File: config.mk
export PLATFORM = asap7
export DESIGN_NAME = satatx_framer
export DESIGN_NICKNAME = d
export VERILOG_FILES = /design/src/rtl/satatx_framer_pkg.sv /design/src/rtl/satatx_crc32.sv /design/src/rtl/satatx_framer.sv
export SDC_FILE = /design/constraint.sdc
export NUM_CORES = 1
export LEC_CHECK = 0
export BUFFER_PORTS_ARGS = -buffer_cell BUFx2_ASAP7_75t_R
export CORE_ASPECT_RATIO = 1.1
export CORE_MARGIN = 1.2
export CORE_UTILIZATION = 45
export CORNER = BC
export CTS_CLUSTER_SIZE = 20
export DETAILED_ROUTE_END_ITERATION = 12
export HOLD_SLACK_MARGIN = 5.0
export PLACE_DENSITY_LB_ADDON = 0.2
export SLEW_MARGIN = 0
export SYNTH_ARGS = -nofsm -noshare
export SYNTH_HDL_FRONTEND = slang
export SYNTH_SLANG_ARGS = --single-unit
File: constraint.sdc
# times in ps, capacitances in fF
create_clock -name S_AXI_ACLK -period 860 [get_ports S_AXI_ACLK]
set_clock_uncertainty 5 [all_clocks]
set_input_delay 172 -clock S_AXI_ACLK [delete_from_list [all_inputs] [get_ports S_AXI_ACLK]]
set_output_delay 172 -clock S_AXI_ACLK [all_outputs]
set_load 2 [all_outputs]
File: src/rtl/satatx_framer_pkg.sv
// Shared SATA link-layer constants and the scrambler step function used by
// both the TX framer and the RX descrambler.
package satatx_framer_pkg;

    localparam logic [15:0] SATA_SCRAMBLER_POLY = 16'ha011;
    localparam logic [15:0] SATA_SCRAMBLER_INIT = 16'hffff;
    localparam logic [31:0] SATA_CRC_INIT       = 32'h52325032;
    localparam logic [31:0] SATA_CRC_POLY       = 32'h04c11db7;

    typedef struct packed {
        logic [31:0] prn;
        logic [15:0] fill;
    } scramble_t;

    // 32 LFSR steps: prn[k] is fill[15] at step k, then shift left and fold in poly.
    function automatic scramble_t sata_scramble(input logic [15:0] fill,
                                                input logic [15:0] poly);
        scramble_t   res;
        logic [15:0] f;
        f       = fill;
        res.prn = 32'h0000_0000;
        for (int k = 0; k < 32; k++) begin
            res.prn[k] = f[15];
            f          = {f[14:0], 1'b0} ^ (f[15] ? poly : 16'h0000);
        end
        res.fill = f;
        return res;
    endfunction

endpackage

File: src/rtl/satatx_crc32.sv
// Combinational next-CRC over one 32-bit dword, MSB first, no reflection.
// Shared between the TX framer and the RX CRC checker.
module satatx_crc32
    import satatx_framer_pkg::*;
#(
    parameter logic [31:0] POLY = SATA_CRC_POLY
) (
    input  logic [31:0] crc,
    input  logic [31:0] data,
    output logic [31:0] crc_next
);

    function automatic logic [31:0] crc_step(input logic [31:0] c_in,
                                             input logic [31:0] d_in);
        logic [31:0] c;
        c = c_in;
        for (int i = 31; i >= 0; i--) begin
            c = {c[30:0], 1'b0} ^ ((c[31] ^ d_in[i]) ? POLY : 32'h0000_0000);
        end
        return c;
    endfunction

    assign crc_next = crc_step(crc, data);

endmodule

File: src/rtl/satatx_framer.sv
// TX link-layer framer: scrambles a FIS payload, appends its scrambled CRC and
// drops overlong frames while still terminating them with a CRC dword.
module satatx_framer
    import satatx_framer_pkg::*;
#(
    parameter logic [15:0] POLYNOMIAL   = SATA_SCRAMBLER_POLY,
    parameter logic [15:0] INITIAL      = SATA_SCRAMBLER_INIT,
    parameter logic [31:0] CRC_INIT     = SATA_CRC_INIT,
    parameter logic [31:0] CRC_POLY     = SATA_CRC_POLY,
    parameter int          MAX_DWORDS   = 2049,
    parameter bit          OPT_LOWPOWER = 1'b1
) (
    input  logic        S_AXI_ACLK,
    input  logic        S_AXI_ARESET,
    input  logic        i_cfg_scrambler_en,
    input  logic        S_AXIS_TVALID,
    output logic        S_AXIS_TREADY,
    input  logic [31:0] S_AXIS_TDATA,
    input  logic        S_AXIS_TLAST,
    output logic        M_AXIS_TVALID,
    input  logic        M_AXIS_TREADY,
    output logic [31:0] M_AXIS_TDATA,
    output logic        M_AXIS_TLAST,
    output logic        o_err_overlength
);

    localparam int                 COUNT_W   = $clog2(MAX_DWORDS + 2);
    localparam logic [COUNT_W-1:0] COUNT_MAX = COUNT_W'(MAX_DWORDS + 1);
    localparam logic [COUNT_W-1:0] COUNT_LIM = COUNT_W'(MAX_DWORDS);

    typedef enum logic [1:0] {
        ST_IDLE = 2'd0,
        ST_DATA = 2'd1,
        ST_DROP = 2'd2,
        ST_CRC  = 2'd3
    } state_t;

    state_t             state_r;
    logic [15:0]        fill_r;
    logic [31:0]        crc_r;
    logic [COUNT_W-1:0] count_r;
    logic               m_valid_r;
    logic [31:0]        m_data_r;
    logic               m_last_r;
    logic               err_r;

    logic               can_load_s;
    logic               ready_s;
    logic               accept_s;
    scramble_t          scr_s;
    logic [31:0]        prn_s;
    logic [31:0]        crc_next_s;
    logic               overlength_s;
    logic [COUNT_W-1:0] count_inc_s;

    satatx_crc32 #(
        .POLY (CRC_POLY)
    ) u_crc (
        .crc      (crc_r),
        .data     (S_AXIS_TDATA),
        .crc_next (crc_next_s)
    );

    // Handshake, scrambler keystream and dword-count terms for the current cycle
    always_comb begin
        can_load_s = !m_valid_r || M_AXIS_TREADY;
        case (state_r)
            ST_IDLE: ready_s = can_load_s;
            ST_DATA: ready_s = can_load_s;
            ST_DROP: ready_s = 1'b1;
            ST_CRC:  ready_s = 1'b0;
            default: ready_s = 1'b0;
        endcase
        accept_s = S_AXIS_TVALID && ready_s;
        scr_s    = sata_scramble(fill_r, POLYNOMIAL);
        if (i_cfg_scrambler_en) begin
            prn_s = scr_s.prn;
        end else begin
            prn_s = 32'h0000_0000;
        end
        // count_r holds dwords already taken, so this flags dword MAX_DWORDS+1
        overlength_s = (count_r == COUNT_LIM);
        if (count_r < COUNT_MAX) begin
            count_inc_s = count_r + COUNT_W'(1);
        end else begin
            count_inc_s = count_r;
        end
    end

    // Framer state machine with registered output stage
    always_ff @(posedge S_AXI_ACLK or posedge S_AXI_ARESET) begin
        if (S_AXI_ARESET) begin
            state_r   <= ST_IDLE;
            fill_r    <= INITIAL;
            crc_r     <= CRC_INIT;
            count_r   <= '0;
            m_valid_r <= 1'b0;
            m_data_r  <= 32'h0000_0000;
            m_last_r  <= 1'b0;
            err_r     <= 1'b0;
        end else begin
            err_r <= 1'b0;
            if (can_load_s) begin
                m_valid_r <= 1'b0;
                if (OPT_LOWPOWER) begin
                    m_data_r <= 32'h0000_0000;
                    m_last_r <= 1'b0;
                end
            end
            case (state_r)
                ST_IDLE, ST_DATA: begin
                    if (accept_s) begin
                        if (overlength_s) begin
                            err_r   <= 1'b1;
                            count_r <= count_inc_s;
                            state_r <= S_AXIS_TLAST ? ST_CRC : ST_DROP;
                        end else begin
                            m_valid_r <= 1'b1;
                            m_data_r  <= S_AXIS_TDATA ^ prn_s;
                            m_last_r  <= 1'b0;
                            crc_r     <= crc_next_s;
                            fill_r    <= scr_s.fill;
                            count_r   <= count_inc_s;
                            state_r   <= S_AXIS_TLAST ? ST_CRC : ST_DATA;
                        end
                    end
                end
                ST_DROP: begin
                    if (accept_s) begin
                        count_r <= count_inc_s;
                        if (S_AXIS_TLAST) begin
                            state_r <= ST_CRC;
                        end
                    end
                end
                ST_CRC: begin
                    if (can_load_s) begin
                        m_valid_r <= 1'b1;
                        m_data_r  <= crc_r ^ prn_s;
                        m_last_r  <= 1'b1;
                        fill_r    <= INITIAL;
                        crc_r     <= CRC_INIT;
                        count_r   <= '0;
                        state_r   <= ST_IDLE;
                    end
                end
                default: begin
                    state_r <= ST_IDLE;
                end
            endcase
        end
    end

    assign S_AXIS_TREADY    = ready_s;
    assign M_AXIS_TVALID    = m_valid_r;
    assign M_AXIS_TDATA     = m_data_r;
    assign M_AXIS_TLAST     = m_last_r;
    assign o_err_overlength = err_r;

endmodule
==> flow_summary_export.csv, run 1 <==
group,metric,value,unit
status,status,"completed",
timing,finalCritPeriodShare,63.89,%
global_routing,grt-ovfl-total,0,
global_routing,grt_pass1_vias,7410,
floorplanning,row_count,67,
routing,drt-vias-per-instance,7.243,
cts,cts_buffers,9,
synthesis,synth-async-reset-ratio,100.0,%
worst_setup_path,end_kind,"flip-flop",
cts,cts_root_buffer,"BUFx4",
cts,cts.sinks,97,
timing,tns,0,ps
worst_setup_path,critPathSlowestCell,"XNOR2x2",
routing,dr_wl_m3,1.639,mm
global_routing,grt_usage,9.325,%
worst_setup_path,cp-startpoint,"S_AXIS_TDATA[31]",
layout,diodes,0,
layout,mostFrequentLayoutCells,"337 x XNOR2x2, 109 x XOR2x2, 97 x DFFASRHQNx1, 97 x TIEHIx1, 74 x BUFx2",
layout,area_growth,10.20,%
layout,layout_commonest_cell,"XNOR2x2",
routing,routed_wl,3.077,mm
placement,hpwl,2.384,mm
synthesis,syn_inst,852,
synthesis,ys_ff_latch,97,
floorplanning,start_util,46.13,%
routing,first_pass_iters,4,
synthesis,ys_warn_count,1,
min_path,hp-start,"fill_r[10]",
min_path,hold_class,"flip-flop to flip-flop",
worst_setup_path,rr_endpoint,"crc_r[5]",
cts,postCtsSetupRepairBufs,0,
routing,drt_drc_violations_left,0,
worst_setup_path,crit_type,"input port to flip-flop",
worst_setup_path,cp.arrival,579,ps
floorplanning,die_y,20.88,um
cts,clk_pin_slew_worst_paths,23,ps
worst_setup_path,required,890,ps
worst_setup_path,max_stage_delay,38,ps
routing,drt-initial-drc-count,188,
layout,final_layout_size_suffix_gt1_share,60.30,%
worst_setup_path,path_cells,"BUFx2, XNOR2x1, XNOR2x2, XNOR2x1, XNOR2x2, XOR2x2, XNOR2x1, XNOR2x2, XNOR2x1, XNOR2x1, XNOR2x1, XOR2x2, XNOR2x1, XOR2x2, AOI22x1",
timing,max_freq,1820,MHz
routing,ant_nets,0,
floorplanning,ios,74,
flow_run,maxCapViolations,0,
synthesis,yosysUniqueCellTypes,28,
floorplanning,core,302.8,sq um
synthesis,synth_flop_cell,"DFFASRHQNx1",
timing,maxSlewHeadroom,35.56,%
worst_setup_path,r2r-start,"crc_r[31]",
global_routing,grt_start_max_net_pins,58,
routing,via_count,8322,
floorplanning,die_x,19.20,um
placement,portBuffers,73,
cts,cts_htree_levels,3,
routing,wl_m4,144,um
timing,min_period,549.5,ps
timing,drv_slew,0,
worst_setup_path,worstSetupStartpointType,"input port",
worst_setup_path,reg2regPathDepth,14,
routing,avgRoutedWirePerCell,2.678,um
synthesis,synth_area,139.7,sq um
synthesis,syn_avg_cell_area,0.1640,sq um
global_routing,grt_pass1_wl,4.499,mm
cts,clockBufferDepth,2,
floorplanning,die_area,400.8,sq um
worst_setup_path,worst_path_most_repeated_cell,"XNOR2x1",
synthesis,seq_area_frac_synth,26.32,%
timing,whs,35.52,ps
timing,hold_violations,0,
timing,finalSetupViolCount,0,
cts,insertion_delay,53,ps
cts,ctsHoldBuffers,0,
cts,cts_tree,"done",
routing,wl_m2,1.213,mm
cts,cts_resized,0,
worst_setup_path,critPathCapture,"crc_r[5]",
worst_setup_path,ff2ff_setup_slack,377,ps
layout,layout.nets,1048,
timing,rsz0062_at_grt,"false",
worst_setup_path,crit_fanout,8,
min_path,whs_path_depth,1,
timing,tightest_slew,206.2,ps
placement,place_congestion,0.5887,
-- worst max-delay path: cells and delay by family --
kind / cells / cell delay [ps]
buf+inv: 1 / 14
compound gates: 1 / 10
xor+xnor: 13 / 375
-- cells in the mapped netlist, types with 2 or more instances --
master       count  share of area [%]
XNOR2x2        337                 39
XOR2x2         109                 13
DFFASRHQNx1     97                 26
INVx1           46                1.4
AND2x2          38                2.4
AO21x1          28                1.8
AOI22x1         24                2.5
BUFx2           24                1.3
OAI22x1         21                2.2
OA21x2          19                1.4
XNOR2x1         19                2.4
NOR2x1          12               0.75
AO221x1         11                1.1
AO32x1          10               0.83
OR3x1           10               0.63
OAI21x1          9               0.75
NAND2x1          8               0.50
AO222x2          7               0.88
OR2x2            5               0.31
AND3x1           4               0.25
AND4x1           3               0.22
AOI21x1          3               0.25
AO22x1           2               0.19
BUFx3            2               0.13
-- final cells by class --
class	count	area (sq um)
Fill cell	1580	148.9
Multi-Input combinational cell	682	98.94
Sequential cell	97	36.77
Timing Repair Buffer	77	5.672
Tie cell	97	4.243
Tap cell	134	3.907
Inverter	46	2.027
Clock buffer	13	1.633
Clock inverter	3	0.7436
-- worst min path at each step --
stage / to / slack (ps)
2_1_floorplan: fill_r[10] / 33
3_3_place_gp: fill_r[1] / 35
3_5_place_dp: fill_r[1] / 35
4_1_cts: fill_r[1] / 35
5_1_grt: fill_r[0] / 37
6_report: fill_r[10] / 36
-- layer usage --
| layer | vias to the layer above | track usage (%) | part of all wire (%) |
|---|---|---|---|
| M6 | 0 | 0 | 0 |
| M3 | 321 | 20.22 | 53 |
| M7 | - | 0 | 0 |
| M5 | 0 | 1.964 | 2.6 |
| M4 | 72 | 1.308 | 4.7 |
| M1 | 2941 | - | - |
| M2 | 4988 | 21.50 | 39 |
-- flip-flops by register name (all words and copies together), names as in the netlist --
register	count
fill_r	16
state_r	2
M_AXIS_TDATA	32
count_r	12
o_err_overlength	1
M_AXIS_TLAST	1
crc_r	32
M_AXIS_TVALID	1
-- per-stage QoR --
stage                     cells  instance area, sq um  utilization, %  setup WS (ps)
after floorplan             948                 143.9               -          299.9
after global placement     1133                 151.6           50.05          264.4
after detailed placement   1133                 151.6           50.05          261.7
after CTS                  1149                 153.9           50.83          316.2
after global routing       1149                 153.9           50.83          303.3
final                      1149                 153.9           50.83          310.5
-- cell families (layout without fill, tap and decap cells) --
kind of cell,count (synthesis),after routing,synth area share (%)
AOI/OAI and AO/OA,137,137,12.20
xor gates and xnor gates,465,465,53.59
buffers and inverters,72,139,2.818
DFF,97,97,26.32
other,1,97,0.03131
and+or+nand+nor,80,80,5.041
Power of run 1 is left out: the tool's default activity adds up to more than one toggle a clock period on the data nets, which glitch-free logic cannot reach.
==> run 2: changes to the inputs <==
Settings changed: ABC_AREA set to 1.
Clock period 860 ps to 560 ps, I/O delays scaled along.
==> run 2 against run 1 <==
The flow now finishes with violations (negative setup slack); count of clock-buffer cells in the layout decreased by 2; sequential share of layout area decreased by 5.6 points; global-route usage increased by 0.99 points; final cell count increased by 50%; utilization increased by 3.1 points; register-to-register slack got worse by 650 ps; via count increased by 46%; non-clock buffer count increased by 190; worst hold slack improved by 0.67 ps; critical path type is now flip-flop to flip-flop; routed wire length increased by 33%; cell area increased by 31%; critical path depth increased by 27.
==> flow_summary_export.csv, run 2 <==
group,metric,value,unit
worst_setup_path,reg2regPathDepth,42,
routing,avgRoutedWirePerCell,2.373,um
worst_setup_path,crit_type,"flip-flop to flip-flop",
status,status,"complete, but fails checks",
synthesis,ys_warn_count,1,
routing,ant_nets,0,
cts,cts_root_buffer,"BUFx4",
routing,via_count,12163,
timing,max_freq,1199,MHz
layout,register_area,36.77,sq um
synthesis,ys_ff_latch,97,
worst_setup_path,required,593,ps
floorplanning,core,374.0,sq um
cts,cts.sinks,97,
synthesis,yosysMostFrequentCell,"XOR2x2",
routing,drt-vias-per-instance,7.076,
synthesis,seq_area_frac_synth,21.57,%
layout,final_layout_size_suffix_gt1_share,51.24,%
cts,cts_tree,"done",
placement,place_congestion,0.5902,
global_routing,grt_pass1_wl,6.166,mm
synthesis,synth_area,170.5,sq um
timing,drv_slew,0,
worst_setup_path,critPathSlowestCell,"DFFASRHQNx1",
synthesis,syn_inst,1222,
floorplanning,die_x,20.96,um
flow_run,maxCapViolations,0,
timing,hold_violations,0,
timing,tightest_slew,153.2,ps
routing,drt_drc_violations_left,0,
synthesis,yosysTopAreaCell,"XOR2x2",
synthesis,synthTopCellsByCount,"268 x XOR2x2, 131 x INVx1, 121 x XNOR2x2",
floorplanning,row_count,75,
min_path,hold_path_end,"crc_r[1]",
layout,diodes,0,
synthesis,synth_top_area_share,25.21,%
global_routing,grt-ovfl-total,0,
routing,drt-initial-drc-count,243,
floorplanning,die_y,22.82,um
status,violations,"negative setup slack",
layout,layout.nets,1602,
routing,routed_wl,4.079,mm
synthesis,synth_flop_cell,"DFFASRHQNx1",
worst_setup_path,max_stage_delay,50,ps
worst_setup_path,worstSetupStartpointType,"flip-flop",
worst_setup_path,r2r-start,"fill_r[14]",
worst_setup_path,rr_endpoint,"M_AXIS_TDATA[31]",
synthesis,yosysUniqueCellTypes,35,
floorplanning,ios,74,
synthesis,syn_avg_cell_area,0.1395,sq um
global_routing,grt_usage,10.31,%
global_routing,grt_pass1_vias,11049,
timing,whs,36.19,ps
cts,cts_htree_levels,3,
cts,cts_buffers,9,
timing,min_period,834.3,ps
cts,ctsHoldBuffers,0,
timing,layout_setup_ws,-274.3,ps
placement,hpwl,3.366,mm
worst_setup_path,end_kind,"flip-flop",
timing,finalSetupViolCount,30,
routing,first_pass_iters,4,
layout,multi_input_area,124.9,sq um
cts,clockBufferDepth,2,
cts,clk_pin_slew_worst_paths,25,ps
worst_setup_path,cp.arrival,868,ps
synthesis,synth-async-reset-ratio,100.0,%
timing,rsz0062_at_grt,"true",
cts,insertion_delay,53,ps
synthesis,synth.area.top_cells,"XOR2x2 25%, DFFASRHQNx1 22%, XNOR2x2 11%, AOI21x1 6.0%, OAI21x1 5.5%",
timing,finalCritPeriodShare,149.0,%
layout,fillers,1988,
placement,portBuffers,73,
worst_setup_path,crit_fanout,4,
min_path,hold_class,"flip-flop to flip-flop",
min_path,hp-start,"crc_r[1]",
timing,tns,-5923,ps
layout,mostFrequentLayoutCells,"268 x XOR2x2, 181 x BUFx3, 125 x INVx1",
global_routing,grt_start_max_net_pins,41,
layout,final_util,53.89,%
worst_setup_path,worst_path_most_repeated_cell,"AOI21x1",
worst_setup_path,ff2ff_setup_slack,-274,ps
floorplanning,die_area,478.2,sq um
timing,maxSlewHeadroom,52.12,%
floorplanning,start_util,45.59,%
layout,layout_commonest_cell,"XOR2x2",
layout,area_growth,18.20,%
min_path,whs_path_depth,1,
run 2: cell count changes in the layout (fill, tap and decap cells not counted), moves of 21 or more:
cell,change
AOI21x1,+84
XOR2x2,+159
AND3x1,+21
XNOR2x2,-216
BUFx3,+177
OAI21x1,+71
NOR2x1,+29
AO32x1,+21
INVx1,+80
NAND2x1,+45
run 2: final cells by class:
class | instances | share of cell area, %
repair buffers | 267 | 11.44
inverters | 144 | 3.328
well taps | 150 | 2.170
flip-flops and latches | 97 | 18.25
clock inverters | 5 | 0.1881
tie cells | 97 | 2.105
clock buffers | 11 | 0.5281
multi-input cells | 948 | 62.00
run 2: kinds of logic after synthesis:
logic type / count (synthesis) / synth area share (%)
xor+xnor: 395 / 37.21
simple gates: 222 / 13.28
compound gates: 331 / 22.64
other cells: 1 / 0.02565
buf+inv: 176 / 5.285
flops: 97 / 21.57
run 2: per-stage QoR:
step | setup slack [ps] | area, sq um | cells
2_1_floorplan | -328.2 | 174.9 | 1318
3_3_place_gp | -265.3 | 197.8 | 1682
3_5_place_dp | -276.8 | 197.8 | 1682
4_1_cts | -272.7 | 200.7 | 1710
5_1_grt | -307.1 | 201.5 | 1719
6_report | -274.3 | 201.5 | 1719
run 2: timing repair:
action,in CTS,in global routing
gates cloned,0,0
pin swaps,26,16
resized for setup,14,2
endpoints found under the setup margin,31,32
setup buffers,16,11
run 2: worst max path at each step:
stage / start / endpoint / cells after the start
global route: fill_r[14] / M_AXIS_TDATA[31] / 41
finish: fill_r[14] / M_AXIS_TDATA[31] / 42
CTS: fill_r[15] / M_AXIS_TDATA[31] / 42
detailed placement: fill_r[15] / M_AXIS_TDATA[31] / 42
floorplan: fill_r[15] / M_AXIS_TDATA[31] / 43
global placement: fill_r[15] / M_AXIS_TDATA[31] / 42
run 2: worst max-delay path, delay by kind of cell (launching register included):
family | cells | cell delay (ps)
AOI/OAI and AO/OA | 18 | 283
xor gates and xnor gates | 7 | 207
and+or+nand+nor | 10 | 167
buffers and inverters | 7 | 97
DFF | 1 | 50
run 2: layer usage:
metal	wire length [um]	global-route usage, %
M7	0	0
M6	5	0
M5	74	1.798
M4	262	1.698
M3	2154	22.20
M2	1582	24.04
Power of run 2 is left out for the same reason.
